<file path="config.mk">
export PLATFORM = asap7
export DESIGN_NAME = uart_boot_loader_flat
export DESIGN_NICKNAME = d
export VERILOG_FILES = /design/src/rtl/uart_boot_loader_if.sv /design/src/rtl/uart_boot_loader.sv /design/src/flat_wrapper.sv
export SDC_FILE = /design/constraint.sdc
export NUM_CORES = 1
export LEC_CHECK = 0
export ABC_AREA = 1
export BUFFER_PORTS_ARGS = -buffer_cell BUFx2_ASAP7_75t_R
export CAP_MARGIN = 15
export CORE_ASPECT_RATIO = 1.5
export CORE_MARGIN = 0.5
export CORE_UTILIZATION = 42
export CORNER = BC
export CTS_CLUSTER_DIAMETER = 20
export CTS_CLUSTER_SIZE = 24
export DETAILED_ROUTE_END_ITERATION = 10
export PLACE_DENSITY = 0.69
export SYNTH_ARGS = -nofsm -noshare
export SYNTH_HDL_FRONTEND = slang
export SYNTH_SLANG_ARGS = --single-unit
</file>
<file path="constraint.sdc">
# times in ps, capacitances in fF
create_clock -name clk -period 250 [get_ports clk]
set_input_delay 37.5 -clock clk [delete_from_list [all_inputs] [get_ports clk]]
set_output_delay 37.5 -clock clk [all_outputs]
set_load 2 [all_outputs]
</file>
<file path="src/rtl/uart_boot_loader_if.sv">
// Byte stream in from the UART receiver, RAM write port and load status out.
// master = boot loader side, slave = UART/RAM/core side.
interface uart_boot_loader_if #(
  parameter int ADDR_W = 13
);
  logic [7:0]        rx_data;
  logic              rx_valid;
  logic [ADDR_W-1:0] mem_addr;
  logic [31:0]       mem_data;
  logic              mem_we;
  logic              core_start;
  logic              busy;
  logic [1:0]        err_code;
  logic [15:0]       words_loaded;

  modport master (
    input  rx_data, rx_valid,
    output mem_addr, mem_data, mem_we, core_start, busy, err_code, words_loaded
  );

  modport slave (
    output rx_data, rx_valid,
    input  mem_addr, mem_data, mem_we, core_start, busy, err_code, words_loaded
  );
endinterface

</file>
<file path="src/rtl/uart_boot_loader.sv">
// Loads a length-prefixed, checksummed program image from the UART byte stream
// into 32-bit RAM, then pulses core_start when the checksum is good.
module uart_boot_loader #(
  parameter int          ADDR_W         = 13,
  parameter int          BASE_ADDR      = 0,
  parameter logic [7:0]  SYNC_BYTE      = 8'hFF,
  parameter int          TIMEOUT_CYCLES = 600000
) (
  input logic               clk,
  input logic               rst_n,
  uart_boot_loader_if.master bus
);

  localparam int                TO_W      = $clog2(TIMEOUT_CYCLES + 1);
  localparam logic [ADDR_W-1:0] BASE      = ADDR_W'(BASE_ADDR);
  localparam logic [TO_W-1:0]   TO_LAST   = TO_W'(TIMEOUT_CYCLES - 1);

  localparam logic [1:0] ERR_NONE = 2'b00;
  localparam logic [1:0] ERR_CSUM = 2'b01;
  localparam logic [1:0] ERR_TMO  = 2'b10;
  localparam logic [1:0] ERR_LEN0 = 2'b11;

  typedef enum logic [2:0] {
    S_IDLE,
    S_LEN_HI,
    S_LEN_LO,
    S_DATA,
    S_CSUM
  } state_t;

  state_t            state_reg;
  logic [15:0]       len_reg;
  logic [7:0]        csum_reg;
  logic [1:0]        lane_reg;
  logic [ADDR_W-1:0] mem_addr_reg;
  logic [31:0]       mem_data_reg;
  logic              mem_we_reg;
  logic              core_start_reg;
  logic [1:0]        err_reg;
  logic [15:0]       words_reg;
  logic [TO_W-1:0]   tmo_reg;

  logic [7:0]        csum_next;
  logic              tmo_expire;

  assign csum_next  = csum_reg + bus.rx_data;
  assign tmo_expire = (state_reg != S_IDLE) && !bus.rx_valid && (tmo_reg == TO_LAST);

  // Lower three bytes of the word being assembled; the fourth byte goes
  // straight into mem_data alongside them.
  for (genvar gi = 0; gi < 3; gi++) begin : g_lane
    logic [7:0] byte_reg;
    always_ff @(posedge clk or negedge rst_n) begin
      if (!rst_n) begin
        byte_reg <= 8'h00;
      end else if (state_reg == S_DATA && bus.rx_valid && lane_reg == 2'(gi)) begin
        byte_reg <= bus.rx_data;
      end
    end
  end

  always_ff @(posedge clk or negedge rst_n) begin
    if (!rst_n) begin
      state_reg      <= S_IDLE;
      len_reg        <= 16'h0000;
      csum_reg       <= 8'h00;
      lane_reg       <= 2'd0;
      mem_addr_reg   <= BASE;
      mem_data_reg   <= 32'h0000_0000;
      mem_we_reg     <= 1'b0;
      core_start_reg <= 1'b0;
      err_reg        <= ERR_NONE;
      words_reg      <= 16'h0000;
      tmo_reg        <= '0;
    end else begin
      mem_we_reg     <= 1'b0;
      core_start_reg <= 1'b0;

      if (mem_we_reg) begin
        mem_addr_reg <= mem_addr_reg + 1'b1;
      end

      if (state_reg == S_IDLE || bus.rx_valid) begin
        tmo_reg <= '0;
      end else begin
        tmo_reg <= tmo_reg + 1'b1;
      end

      // A byte arriving in the expiry cycle takes priority over the timeout.
      if (tmo_expire) begin
        state_reg <= S_IDLE;
        err_reg   <= ERR_TMO;
      end else if (bus.rx_valid) begin
        case (state_reg)
          S_IDLE: begin
            if (bus.rx_data == SYNC_BYTE) begin
              state_reg    <= S_LEN_HI;
              err_reg      <= ERR_NONE;
              words_reg    <= 16'h0000;
              csum_reg     <= 8'h00;
              lane_reg     <= 2'd0;
              mem_addr_reg <= BASE;
            end
          end

          S_LEN_HI: begin
            len_reg[15:8] <= bus.rx_data;
            csum_reg      <= csum_next;
            state_reg     <= S_LEN_LO;
          end

          S_LEN_LO: begin
            len_reg[7:0] <= bus.rx_data;
            csum_reg     <= csum_next;
            if ({len_reg[15:8], bus.rx_data} == 16'h0000) begin
              state_reg <= S_IDLE;
              err_reg   <= ERR_LEN0;
            end else begin
              state_reg <= S_DATA;
            end
          end

          S_DATA: begin
            csum_reg <= csum_next;
            lane_reg <= lane_reg + 2'd1;
            if (lane_reg == 2'd3) begin
              mem_we_reg   <= 1'b1;
              mem_data_reg <= {bus.rx_data, g_lane[2].byte_reg,
                               g_lane[1].byte_reg, g_lane[0].byte_reg};
              if (words_reg != 16'hFFFF) begin
                words_reg <= words_reg + 16'd1;
              end
              if (words_reg == len_reg - 16'd1) begin
                state_reg <= S_CSUM;
              end
            end
          end

          S_CSUM: begin
            state_reg <= S_IDLE;
            if (csum_next == 8'h00) begin
              core_start_reg <= 1'b1;
            end else begin
              err_reg <= ERR_CSUM;
            end
          end

          default: state_reg <= S_IDLE;
        endcase
      end
    end
  end

  assign bus.mem_addr     = mem_addr_reg;
  assign bus.mem_data     = mem_data_reg;
  assign bus.mem_we       = mem_we_reg;
  assign bus.core_start   = core_start_reg;
  assign bus.busy         = (state_reg != S_IDLE);
  assign bus.err_code     = err_reg;
  assign bus.words_loaded = words_reg;

endmodule

</file>
<file path="src/flat_wrapper.sv">
// flat-port wrapper written by rule: the top's interface ports become plain ports
module uart_boot_loader_flat 
#(
  parameter int          ADDR_W         = 13,
  parameter int          BASE_ADDR      = 0,
  parameter logic [7:0]  SYNC_BYTE      = 8'hFF,
  parameter int          TIMEOUT_CYCLES = 600000
)
  (clk, rst_n, bus_rx_data, bus_rx_valid, bus_mem_addr, bus_mem_data, bus_mem_we, bus_core_start, bus_busy, bus_err_code, bus_words_loaded);
  uart_boot_loader_if #(.ADDR_W(ADDR_W)) bus_i ();
  input logic clk;
  input logic rst_n;
  input wire logic [$bits(bus_i.rx_data)-1:0] bus_rx_data;
  input wire logic [$bits(bus_i.rx_valid)-1:0] bus_rx_valid;
  output wire logic [$bits(bus_i.mem_addr)-1:0] bus_mem_addr;
  output wire logic [$bits(bus_i.mem_data)-1:0] bus_mem_data;
  output wire logic [$bits(bus_i.mem_we)-1:0] bus_mem_we;
  output wire logic [$bits(bus_i.core_start)-1:0] bus_core_start;
  output wire logic [$bits(bus_i.busy)-1:0] bus_busy;
  output wire logic [$bits(bus_i.err_code)-1:0] bus_err_code;
  output wire logic [$bits(bus_i.words_loaded)-1:0] bus_words_loaded;
  assign bus_i.rx_data = bus_rx_data;
  assign bus_i.rx_valid = bus_rx_valid;
  assign bus_mem_addr = bus_i.mem_addr;
  assign bus_mem_data = bus_i.mem_data;
  assign bus_mem_we = bus_i.mem_we;
  assign bus_core_start = bus_i.core_start;
  assign bus_busy = bus_i.busy;
  assign bus_err_code = bus_i.err_code;
  assign bus_words_loaded = bus_i.words_loaded;
  uart_boot_loader #(.ADDR_W(ADDR_W), .BASE_ADDR(BASE_ADDR), .SYNC_BYTE(SYNC_BYTE), .TIMEOUT_CYCLES(TIMEOUT_CYCLES)) u_core (.clk(clk), .rst_n(rst_n), .bus(bus_i));
endmodule
</file>
### Word-level counts from Yosys, hierarchy flattened

Cells that the tools add are included.

| operators by class | value |
|---|---|
| equal/unequal tests | 19 |
| bitwise gates (word level) | 1 |
| reductions and logical operators | 26 |
| muxes and demuxes | 34 |
| $add $sub $neg | 6 |

Operators with widths:

| operator | number |
|---|---|
| $mux W13 | 5 |
| $mux W16 | 3 |
| $pmux W16 S2 | 1 |
| $add A20 B1 Y20 const B | 1 |
| $eq A20 B20 Y1 const B | 1 |
| $mux W20 | 1 |
| $add A16 B1 Y16 const B | 1 |
| $eq A16 B16 Y1 | 1 |
| $logic_not A16 Y1 | 1 |
| $ne A16 B16 Y1 const B | 1 |
| $pmux W8 S2 | 1 |
| $reduce_and A4 Y1 | 4 |
| $sub A16 B1 Y16 const B | 1 |
| $mux W3 | 5 |
| $add A13 B1 Y13 const B | 1 |
| $mux W2 | 6 |
| $ne A3 B2 Y1 const B | 4 |
| $pmux W3 S4 | 1 |
| $add A8 B8 Y8 | 1 |
| $eq A8 B8 Y1 const B | 1 |
| $logic_not A8 Y1 | 1 |
| $mux W1 | 8 |
| $mux W8 | 1 |
| $eq A3 B2 Y1 const B | 2 |
| 22 further kinds | 33 |

| word-level totals | value |
|---|---|
| output and inout bits | 66 |
| input port bits | 11 |
| bits in registers | 138 |

### Depth between registers and ports, before layout

Gate-level depths: netlist of the first run.

| logic depth | value |
|---|---|
| depth after elaboration | 7 |
| gate-level depth with buffers | 15 |
| depth with buffers taken out | 14 |

### Least setup slack after synthesis of the first run

No wires, ideal clock.

| path | value |
|---|---|
| kind | input -> register |
| from | input port bus_rx_data[0] |
| to | register u_core.err_reg[1], in the netlist u_core.bus.err_code[1] |
| path buffers | 1 |
| path slack | -26.1 ps |
| arrival time | 261.0 ps |
| stages | 15 |
| data required time | 234.9 ps |
| path through | BUFx2 INVx1 NOR2x1 AO21x1 AOI22x1 FAx1 NAND2x1 AOI22x1 XOR2x2 INVx1 NAND2x1 NOR2x1 NAND2x1 AOI21x1 OAI21x1 |

| on the way | value |
|---|---|
| word-level cells in the longest chain between the ends | 4 |

Ends and longest elaborated chain:

| what | RTL line | source |
|---|---|---|
| from (decl) | flat_wrapper.sv:13 | `input wire logic [$bits(bus_i.rx_data)-1:0] bus_rx_data;` |
| $add A8 B8 Y8 | uart_boot_loader.sv:46 | `assign csum_next = csum_reg + bus.rx_data;` |
| $logic_not A8 Y1 | uart_boot_loader.sv:141 | `if (csum_next == 8'h00) begin` |
| $ne A3 B2 Y1 (no source line) | n/a |  |
| $reduce_and A5 Y1 (no source line) (*) | n/a |  |
| to (signal assigned) | uart_boot_loader.sv:72 | `err_reg <= ERR_NONE;` |
| to (signal assigned) | uart_boot_loader.sv:92 | `err_reg <= ERR_TMO;` |
| to (signal assigned) | uart_boot_loader.sv:144 | `err_reg <= ERR_CSUM;` |
| to (decl) | uart_boot_loader.sv:39 | `logic [1:0] err_reg;` |

Mark *: on every way between the ends. The rest lies on a longest branch, timed or not.
A chain may end at the register's enable or synchronous reset.

### Worst setup path after layout of the first run

| path | value |
|---|---|
| from | register u_core.csum_reg[0] |
| to | register u_core.err_reg[1], in the netlist u_core.bus.err_code[1] |

| on the way | value |
|---|---|
| word-level cells in the longest chain between the ends | 4 |

Ends and longest elaborated chain:

| what | RTL line | source |
|---|---|---|
| from (decl) | uart_boot_loader.sv:33 | `logic [7:0] csum_reg;` |
| from (signal assigned) | uart_boot_loader.sv:108 | `csum_reg <= csum_next;` |
| from (signal assigned) | uart_boot_loader.sv:114 | `csum_reg <= csum_next;` |
| from (signal assigned) | uart_boot_loader.sv:124 | `csum_reg <= csum_next;` |
| $add A8 B8 Y8 | uart_boot_loader.sv:46 |  |
| $logic_not A8 Y1 | uart_boot_loader.sv:141 |  |
| $ne A3 B2 Y1 (no source line) | n/a |  |
| $reduce_and A5 Y1 (no source line) | n/a |  |

No other way between the ends.

==> summary.txt, run 1 <==
Outcome
  – Status: finished, violations left
  – Failing checks: negative setup slack

STA
  – Worst slew pin tran: 113 ps
  – Setup ws final: -2.83 ps
  – Fin crit share: 101%
  – Final-report max-slew violation count: 0
  – RSZ-0062 raised after global routing: true
  – Worst Skew: 4.76 ps
  – Hold_ws: 2.55 ps
  – Minimum clock period: 253 ps
  – Final setup vio count: 3
  – Final Hold Vio Count: 0
  – Rel. slew slack: 64.8%
  – Max Clock Freq: 3960 MHz

Cells and area
  – Final nets: 1186
  – Antenna diode count: 0
  – Area grow syn2layout: 23.5%
  – Most frequent cells in the layout: INVx1, DFFASRHQNx1, TIEHIx1
  – Max reg flops: 32
  – Share of cells above drive strength 1: 28.0%
  – Total of fill cells in the finished design: 1496
  – Most common cell after layout, fill and taps aside: INVx1

Detailed routing
  – Post-route antenna net violation count: 0
  – Initial drt markers: 158
  – Vias per cell: 6.08
  – First drt pass iteration count: 4
  – Routed WL per cell: 1.77 um
  – Routed via count: 8140
  – Final WL: 2.37 mm
  – Drt drc: 0

Job
  – MaxCap Viol Count: 0

Min path
  – Hold crit path type: input pin to asynchronous set/reset pin

Floorplanning
  – Chip height: 21.6 um
  – Initial core utilization: 42.4%
  – Die area: 319 sq um
  – Core area: 280 sq um
  – Num rows: 76
  – I/O pin cnt: 77
  – Die W: 14.7 um

Global routing
  – Vias in the first global route: 7589
  – Aggregate global routing overflow: 0
  – Gr usage total: 9.55%
  – First-pass GRT wire length: 3.75 mm
  – Largest net degree at the start of global routing: 45

Worst setup path
  – CP Capture Type: register
  – Setup CP Type: register to register
  – Worst r2r path cells: 12
  – CP required: 307 ps
  – Critical path arrival: 310 ps
  – Startpoint Class: register
  – CP max FO: 2

Power and ir drop
  – Psw: 1.46 mW
  – Comb power frac: 45.0%
  – Cell Pwr Density: 26500 nW/um^2
  – Sequential power share: 32.4%
  – Clk network pwr share: 22.7%
  – VDD IR max: 6.15 mV
  – Switching share of power: 37.5%
  – Pint: 2.43 mW
  – Static leakage: 79.3 nW

Placement
  – Placer Congestion: 0.557
  – Port Buffers: 76
  – Setup WS pre-CTS: -13.8 ps
  – Dpl hpwl: 1.80 mm

CTS
  – Clock Latency Late Sink: 64 ps
  – TritonCTS clock tree: built
  – Clock buffer depth: 2
  – TritonCTS Buffers: 17
  – Clk root buf: BUFx4
  – CTS H-Tree Depth: 4
  – Clock sink total: 138
  – Worst-path clk slew: 12 ps

Yosys
  – Top cell type's share of synthesized area: 44.0%
  – Yosys reg bits: 138
  – Post-synthesis cell area: 119 sq um
  – Most area-hungry cell type in the Yosys netlist: DFFASRHQNx1
  – Synth cell types: 37
  – Number of synthesis warnings: 1
  – Sequential fraction of the synthesis area: 44.0%
  – Syn_area_per_cell: 0.136 sq um
  – Cells after Synth: 877
  – Synth area leaders: DFFASRHQNx1, NOR2x1, AO21x1, NAND2x1, INVx1
## cell families after synthesis
kind of cell    Yosys count  share of synthesized area (%)
compound gates          176                           14.6
xor+xnor                 36                           4.85
fa+ha+maj                 4                          0.564
buf+inv                 180                           7.76
flops                   138                           44.0
other cells               1                         0.0368
simple gates            342                           28.2
## through the flow
stage / utilization (%) / std cells / setup TNS (ps) / total power [mW] / area (sq um)
2_1_floorplan: - / 1014 / -125 / 2.62 / 125
3_3_place_gp: 49.4 / 1278 / -32.1 / 2.95 / 139
3_5_place_dp: 49.4 / 1278 / -40.3 / 2.96 / 139
4_1_cts: 51.5 / 1315 / -2.21 / 3.86 / 144
5_1_grt: 52.4 / 1338 / -150 / 4.03 / 147
6_report: 52.4 / 1338 / -4.77 / 3.89 / 147
## what timing repair did
action | 4_1_cts | 5_1_grt
gates cloned | 0 | 1
endpoints found under the setup margin | 18 | 27
pin swaps | 9 | 34
hold endpoints to repair | 31 | 0
hold buffers | 3 | 0
resized for setup | 2 | 9
setup buffers | 2 | 22
## metal layers
metal	vias up	global-route usage, %	share of wire, %	wire length [um]
M1	3203	-	-	-
M2	4525	19.1	33	789
M3	345	22.0	57	1360
M4	67	2.29	6.8	160
M5	0	2.66	2.5	59
M6	0	0	0	0
M7	-	0	0	0
## worst max-delay path: stages (launching register included)
cell	delay, ps
DFFASRHQNx1	49
NOR2x2	10
AO21x1	18
AOI22x1	16
FAx1	41
OR4x1	30
OR3x1	23
INVx1	9
NAND2x1	8
NOR2x1	12
NAND2x1	11
AOI21x1	11
OAI21x1	7
## path summary, 6_finish.rpt
kind	start	endpoint	slack (ps)
worst max-delay path	u_core.csum_reg[0]	u_core.bus.err_code[1]	-3
worst min-delay path	rst_n	u_core.tmo_reg[15]	3
worst max register to register	u_core.csum_reg[0]	u_core.bus.err_code[1]	-3
worst min register to register	u_core.csum_reg[7]	u_core.csum_reg[7]	42
max in group asynchronous	rst_n	u_core.bus.words_loaded[2]	207
min in group clk	bus_rx_data[5]	u_core.g_lane[1].byte_reg[5]	8
## area by class of cell
type	count	area (sq um)	area share (%)
tie cells	138	6.04	4.11
clock inverters	7	0.642	0.437
well taps	152	4.43	3.02
multi-input cells	559	58.0	39.5
flip-flops and latches	138	52.3	35.6
repair buffers	170	14.1	9.59
inverters	149	6.69	4.55
clock buffers	25	4.68	3.19
## power groups by stage
stage	Sequential (mW)	Combinational [mW]	Clock, mW
floorplan	1.27	1.35	0
global placement	1.28	1.67	0
detailed placement	1.28	1.69	0
CTS	1.27	1.70	0.890
global route	1.28	1.84	0.919
finish	1.26	1.75	0.882
## synthesized netlist by cell type
cell type	number
AND2x2	15
AND2x4	4
AND3x1	56
AND4x1	3
AND5x1	3
AO21x1	102
AOI211x1	1
AOI21x1	21
AOI22x1	3
BUFx12f	1
BUFx2	23
BUFx3	6
BUFx6f	1
DFFASRHQNx1	138
FAx1	2
INVx1	144
INVx2	3
INVx3	2
MAJx2	2
NAND2x1	94
NAND2x2	20
NAND3x1	12
NAND3x2	2
NOR2x1	110
NOR2x2	6
NOR3x1	5
OA211x2	1
OA21x2	26
OAI21x1	19
OAI22x1	3
OR2x2	2
OR3x1	5
OR4x1	3
OR5x1	2
TIEHIx1	1
XNOR2x2	11
XOR2x2	25
(Power assumes the default switching activity.)
==> run 2: changes to the inputs <==
--- a/config.mk
+++ b/config.mk
@@ -5,16 +5,15 @@
 export SDC_FILE = /design/constraint.sdc
 export NUM_CORES = 1
 export LEC_CHECK = 0
-export ABC_AREA = 1
 export BUFFER_PORTS_ARGS = -buffer_cell BUFx2_ASAP7_75t_R
 export CAP_MARGIN = 15
 export CORE_ASPECT_RATIO = 1.5
-export CORE_MARGIN = 0.5
 export CORE_UTILIZATION = 42
 export CORNER = BC
 export CTS_CLUSTER_DIAMETER = 20
 export CTS_CLUSTER_SIZE = 24
 export DETAILED_ROUTE_END_ITERATION = 10
+export MAX_ROUTING_LAYER = M5
 export PLACE_DENSITY = 0.69
 export SYNTH_ARGS = -nofsm -noshare
 export SYNTH_HDL_FRONTEND = slang
==> summary.txt, run 2 <==
Detailed routing
  – Vias per cell: 6.30 (+3.6%)
  – First drt pass iteration count: 3 (-1)
  – Drt drc: 0 (unchanged)
  – Routed WL per cell: 1.80 um (+1.5%)
  – Final WL: 2.23 mm (-5.7%)
  – Routed via count: 7827 (-3.8%)
  – Post-route antenna net violation count: 0 (unchanged)
  – Initial drt markers: 135 (-15%)

Floorplanning
  – Chip height: 21.7 um (+0.40%)
  – I/O pin cnt: 77 (unchanged)
  – Num rows: 72 (-5.3%)
  – Die W: 15.1 um (+2.7%)
  – Die area: 328 sq um (+3.1%)
  – Core area: 254 sq um (-9.4%)
  – Initial core utilization: 42.8% (+0.33 points)

CTS
  – Worst-path clk slew: 11 ps (about the same)
  – CTS H-Tree Depth: 4 (unchanged)
  – TritonCTS clock tree: built
  – Clk root buf: BUFx4
  – Clock Latency Late Sink: 64 ps (about the same)
  – Clock buffer depth: 2 (unchanged)
  – TritonCTS Buffers: 17 (unchanged)
  – Clock sink total: 138 (unchanged)

Global routing
  – Gr usage total: 11.2% (+1.6 points)
  – Aggregate global routing overflow: 0 (unchanged)
  – Grt M4 use: 2.23% (-0.060 points)
  – Largest net degree at the start of global routing: 48 (+6.7%)
  – GR M3 Demand/Resource: 18.7% (-3.3 points)
  – First-pass GRT wire length: 3.61 mm (-3.7%)
  – GRT M2 Usage: 17.5% (-1.6 points)
  – Vias in the first global route: 7333 (-3.4%)
  – GRT busiest layer: M3

Worst setup path
  – Crit-path max cell delay: 44 ps (-5 ps)
  – Cell family with the largest share of critical-path delay: compound AO/OA/AOI/OAI gates
  – CP max-delay cell: DFFASRHQNx1
  – Startpoint Class: register
  – Setup CP Type: register to register
  – Buf+Inv Stages, Crit Path: 2 (+1)
  – CP max FO: 4 (+2)
  – Critical path arrival: 345 ps (+35 ps)
  – CP Capture Type: register
  – CP required: 297 ps (-9 ps)
  – Critical-path cell list: INVx1, OA211x2, OA22x2, INVx2, FAx1, OR2x2, AO221x1, AND3x2, OR3x1, AO21x1, OA31x2, OA21x2, NAND2x1

Cells and area
  – Most frequent cells in the layout: DFFASRHQNx1, TIEHIx1, BUFx3
  – Final nets: 1098 (-7.4%)
  – Max reg flops: 32 (unchanged)
  – Non-Filler Instances: 1242 (-7.2%)
  – Share of cells above drive strength 1: 34.3% (+6.3 points)
  – Final Cell Area: 139 sq um (-5.7%)
  – Area grow syn2layout: 27.5%
  – Antenna diode count: 0 (unchanged)

Power and ir drop
  – Static leakage: 76.7 nW (-3.4%)
  – Psw: 1.39 mW (-5.2%)
  – Pint: 2.62 mW (+7.6%)
  – Cell Pwr Density: 28900 nW/um^2 (+9.1%)
  – Clk network pwr share: 21.2% (-1.5 points)
  – Comb power frac: 45.9% (+0.9 points)
  – VDD IR max: 6.80 mV (+11%)
  – Switching share of power: 34.6% (-2.9 points)
  – Sequential power share: 32.9% (+0.5 points)

Placement
  – Dpl hpwl: 1.66 mm (-7.9%)
  – Placer Congestion: 0.653 (+17%)
  – Inst Count DP: 1189 (-7.0%)
  – Port Buffers: 76 (unchanged)
  – DP Area: 131 sq um (-5.3%)

Yosys
  – Yosys reg bits: 138 (unchanged)
  – Count leader, synth: DFFASRHQNx1
  – Synth cell types: 36 (-2.7%)
  – Synth area leaders: DFFASRHQNx1, AO21x1, NAND2x1, AND3x1, INVx1
  – Top cells by count, synth: DFFASRHQNx1, INVx1, AO21x1, NAND2x1, AND3x1
  – Top cell type's share of synthesized area: 48.1% (+4.2 points)
  – Sequential fraction of the synthesis area: 48.1% (+4.2 points)
  – Post-synthesis cell area: 109 sq um (-8.7%)
  – Number of synthesis warnings: 1 (unchanged)
  – Syn_area_per_cell: 0.141 sq um (+4.3%)
  – Most area-hungry cell type in the Yosys netlist: DFFASRHQNx1
  – Cells after Synth: 768 (-12%)
  – Ys async rst share: 100% (unchanged)
  – Synth Flop Type: DFFASRHQNx1

Job
  – MaxCap Viol Count: 0 (unchanged)

STA
  – Final Hold Vio Count: 0 (unchanged)
  – RSZ-0062 raised after global routing: true
  – Hold_ws: 5.26 ps (+2.71 ps)
  – Minimum clock period: 298 ps (+44.8 ps)
  – Worst slew pin tran: 109 ps (-3.35 ps)
  – Final setup vio count: 27 (+24)
  – Final-report max-slew violation count: 0 (unchanged)
  – Max Clock Freq: 3360 MHz (-15%)
  – Fin crit share: 119% (+18 points)
  – Setup ws final: -47.6 ps (-44.8 ps)
  – Rel. slew slack: 65.8% (+1.0 points)
  – Worst Skew: 4.34 ps (-0.427 ps)

Min path
  – Hold crit path type: input pin to register

Outcome
  – Status: finished, violations left
  – Failing checks: negative setup slack
[run 2: repair_timing]
item / in CTS / in global routing
setup buffers: 12 / 4
pin swaps: 24 / 9
gates cloned: 2 / 0
gates resized for setup: 8 / 3
hold endpoints to repair: 31 / 2
endpoints found under the setup margin: 28 / 29
hold buffers: 2 / 2
[run 2: layer usage]
metal  routed length [um]  part of all wire [%]  up-vias
M1                      -                     -     3033
M2                    777                    35     4391
M3                   1230                    55      343
M4                    151                   6.8       60
M5                     75                   3.4        0
M6                      0                     0        0
M7                      0                     0        -
[run 2: power by group through the flow]
| stage | Clock, mW | Combinational [mW] | Sequential (mW) |
|---|---|---|---|
| global route | 0.886 | 1.92 | 1.33 |
| global placement | 0 | 1.77 | 1.33 |
| detailed placement | 0 | 1.78 | 1.33 |
| floorplan | 0 | 1.32 | 1.35 |
| finish | 0.849 | 1.84 | 1.32 |
| CTS | 0.861 | 1.83 | 1.32 |
[run 2: cell families after synthesis]
kind of cell | after synthesis | share of synthesized area [%]
other | 1 | 0.0403
adder cells (fa/ha/maj) | 2 | 0.376
flip-flops | 138 | 48.1
XOR/XNOR | 38 | 5.61
buffers and inverters | 144 | 6.83
AND/OR/NAND/NOR | 285 | 24.2
AO/OA/AOI/OAI | 160 | 14.8
[run 2: final cells by class]
cell class	instances	area, sq um
well taps	144	4.20
clock buffers	23	4.39
repair buffers	198	16.7
multi-input cells	486	49.5
fillers	1399	116
inverters	106	4.65
flip-flops and latches	138	52.3
clock inverters	9	0.729
tie cells	138	6.04
[run 2: final timing paths]
check,cells after the start,slack [ps],startpoint,to
worst max-delay path,13,-48,u_core.csum_reg[1],u_core.bus.err_code[1]
worst min-delay path,2,5,bus_rx_data[4],u_core.len_reg[4]
worst max register to register,13,-48,u_core.csum_reg[1],u_core.bus.err_code[1]
worst min register to register,1,43,u_core.csum_reg[7],u_core.csum_reg[7]
max in group asynchronous,3,197,rst_n,u_core.tmo_reg[12]
min in group asynchronous,3,6,rst_n,u_core.len_reg[7]
[run 2: metrics by stage]
| step | util (%) | power [mW] | TNS [ps] | worst slack, ps |
|---|---|---|---|---|
| floorplan | - | 2.68 | -658 | -62.2 |
| global placement | 51.7 | 3.10 | -464 | -43.2 |
| detailed placement | 51.7 | 3.12 | -479 | -45.2 |
| CTS | 54.3 | 4.01 | -641 | -43.5 |
| global route | 54.5 | 4.14 | -829 | -53.6 |
| finish | 54.5 | 4.00 | -633 | -47.6 |
==> run 3: changes to the inputs <==
--- a/config.mk
+++ b/config.mk
@@ -14,7 +14,7 @@
 export CTS_CLUSTER_SIZE = 24
 export DETAILED_ROUTE_END_ITERATION = 10
 export MAX_ROUTING_LAYER = M5
-export PLACE_DENSITY = 0.69
+export PLACE_DENSITY = 0.67
 export SYNTH_ARGS = -nofsm -noshare
 export SYNTH_HDL_FRONTEND = slang
 export SYNTH_SLANG_ARGS = --single-unit
==> constraint.sdc (replaced) <==
# times in ps, capacitances in fF
create_clock -name clk -period 365 [get_ports clk]
set_input_delay 54.75 -clock clk [delete_from_list [all_inputs] [get_ports clk]]
set_output_delay 54.75 -clock clk [all_outputs]
set_load 2 [all_outputs]
==> summary.txt, run 3 (synthesis results as in run 2) <==
Outcome
  – Status: finished clean

Global routing
  – Vias in the first global route: 6868 (-6.3%)
  – GRT busiest layer: M3
  – Aggregate global routing overflow: 0 (unchanged)
  – Grt M4 use: 2.12% (-0.11 points)
  – Largest net degree at the start of global routing: 61 (+27%)
  – GRT M2 Usage: 17.3% (-0.16 points)
  – GR M3 Demand/Resource: 17.8% (-0.91 points)
  – First-pass GRT wire length: 3.46 mm (-4.2%)
  – Gr usage total: 10.7% (-0.50 points)

Detailed routing
  – Post-route antenna net violation count: 0 (unchanged)
  – Routed via count: 7351 (-6.1%)
  – First drt pass iteration count: 4 (+1)
  – Drt drc: 0 (unchanged)
  – Final WL: 2.16 mm (-3.4%)
  – DR WL M4: 142 um (-6.0%)
  – DR WL M3: 1.17 mm (-5.1%)
  – WL M2: 794 um (+2.2%)
  – Initial drt markers: 236 (+75%)
  – Vias per cell: 6.49 (+3.0%)
  – Routed WL per cell: 1.90 um (+5.9%)

CTS
  – Post-CTS Setup Inserts: 0 (-12)
  – TritonCTS clock tree: built
  – CTS H-Tree Depth: 4 (unchanged)
  – Clock sink total: 138 (unchanged)
  – Worst-path clk slew: 12 ps (about the same)
  – TritonCTS Buffers: 17 (unchanged)
  – Cts repair resizes: 0 (-8)
  – Clock Latency Late Sink: 65 ps (about the same)
  – Clk root buf: BUFx4
  – Hold-fix buffers, CTS: 0 (-2)
  – Clock buffer depth: 2 (unchanged)

STA
  – Final-report max-slew violation count: 0 (unchanged)
  – Minimum clock period: 336 ps (+38.0 ps)
  – Final Hold Vio Count: 0 (unchanged)
  – RSZ-0062 raised after global routing: false
  – Fin crit share: 92.0% (-27 points)
  – TNS Setup: 0 ps (+633 ps)
  – Hold_ws: 10.9 ps (+5.68 ps)
  – Max Clock Freq: 2980 MHz (-11%)
  – Final setup vio count: 0 (-100%)
  – Worst slew pin tran: 191 ps (+82.1 ps)
  – Rel. slew slack: 40.2% (-26 points)
  – Worst Skew: 6.37 ps (+2.03 ps)

Placement
  – Port Buffers: 76 (unchanged)
  – Dpl hpwl: 1.58 mm (-4.9%)
  – Inst Count DP: 1099 (-7.6%)
  – Placer Congestion: 0.601 (-7.9%)

Power and ir drop
  – Clk network pwr share: 22.8% (+1.6 points)
  – VDD IR max: 4.21 mV (-38%)
  – Switching share of power: 35.2% (+0.56 points)
  – Pint: 1.68 mW (-36%)
  – Comb power frac: 40.3% (-5.6 points)
  – Cell Pwr Density: 20200 nW/um^2 (-30%)
  – Pwr Total: 2.59 mW (-35%)
  – Static leakage: 63.3 nW (-17%)
  – Psw: 0.909 mW (-34%)
  – Sequential power share: 36.9% (+4.0 points)

Worst setup path
  – CP max FO: 5 (+1)
  – Crit-path max cell delay: 54 ps (+10 ps)
  – CP max-delay cell: DFFASRHQNx1
  – Setup CP Type: register to register
  – CP required: 415 ps (+118 ps)
  – Critical-path cell list: OR5x1, OR5x1, OR4x2, OR3x2, OR3x2, OR4x2, XOR2x2, AND2x2
  – Startpoint Class: register
  – CP Capture Type: register
  – Critical path arrival: 386 ps (+41 ps)

Floorplanning
  – Die area: 328 sq um (unchanged)
  – I/O pin cnt: 77 (unchanged)
  – Core area: 254 sq um (unchanged)
  – Initial core utilization: 42.8% (unchanged)
  – Num rows: 72 (unchanged)
  – Chip height: 21.7 um (unchanged)
  – Die W: 15.1 um (unchanged)

Min path
  – Hold crit path type: input pin to register

Cells and area
  – Final nets: 988 (-10%)
  – Area grow syn2layout: 17.8%
  – Max reg flops: 32 (unchanged)
  – Share of cells above drive strength 1: 26.1% (-8.2 points)
  – Non-Filler Instances: 1132 (-8.9%)
  – Antenna diode count: 0 (unchanged)
  – Most frequent cells in the layout: DFFASRHQNx1, TIEHIx1, INVx1

Job
  – MaxCap Viol Count: 0 (unchanged)
[run 3: cell types whose count changed in the layout (fill, tap and decap cells not counted), moves of 2 or more]
| cell | before | now |
|---|---|---|
| INVx5 | 0 | 3 |
| BUFx2 | 81 | 79 |
| BUFx6f | 9 | 2 |
| BUFx3 | 110 | 11 |
| NOR2x2 | 3 | 0 |
| NOR2x1 | 47 | 49 |
| INVx4 | 5 | 2 |
[run 3: final timing paths]
path / depth (start not counted) / start / end / slack (ps)
worst max-delay path: 8 / u_core.tmo_reg[0] / u_core.tmo_reg[19] / 29
worst min-delay path: 2 / bus_rx_data[1] / u_core.g_lane[0].byte_reg[1] / 11
worst max register to register: 8 / u_core.tmo_reg[0] / u_core.tmo_reg[19] / 29
worst min register to register: 1 / u_core.csum_reg[7] / u_core.csum_reg[7] / 42
max in group asynchronous: 3 / rst_n / u_core.tmo_reg[8] / 247
min in group asynchronous: 2 / rst_n / u_core.bus.words_loaded[3] / 12
[run 3: worst max-delay path: cells and delay by family, from the launching register on]
kind	cells	cell delay (ps)
and+or+nand+nor	7	244
DFF	1	54
xor gates and xnor gates	1	25
[run 3: area by class of cell]
class	instances	area, sq um
fill	1384	126
sequential	138	52.3
multi-input combinational	485	48.9
timing repair buffer	89	6.79
tie	138	6.04
inverter	106	4.64
clock buffer	24	4.46
tap	144	4.20
clock inverter	8	0.700
[run 3: power by group through the flow]
stage / clock [mW] / combinational, mW / sequential [mW]
floorplan: 0 / 0.892 / 0.927
global placement: 0 / 1.04 / 0.961
detailed placement: 0 / 1.04 / 0.962
CTS: 0.595 / 1.05 / 0.954
global route: 0.613 / 1.09 / 0.967
finish: 0.589 / 1.04 / 0.953
[run 3: routing by layer]
metal  vias up  part of all wire [%]
M7           -                     0
M6           0                     0
M5           0                   2.5
M4          52                   6.6
M3         317                    54
M2        4169                    37
M1        2813                     -
[run 3: per-stage QoR]
stage	setup slack (ps)	utilization (%)	instance area, sq um
2_1_floorplan	37.5	-	115
3_3_place_gp	32.6	48.3	123
3_5_place_dp	30.5	48.3	123
4_1_cts	28.4	50.4	128
5_1_grt	23.9	50.4	128
6_report	29.4	50.4	128
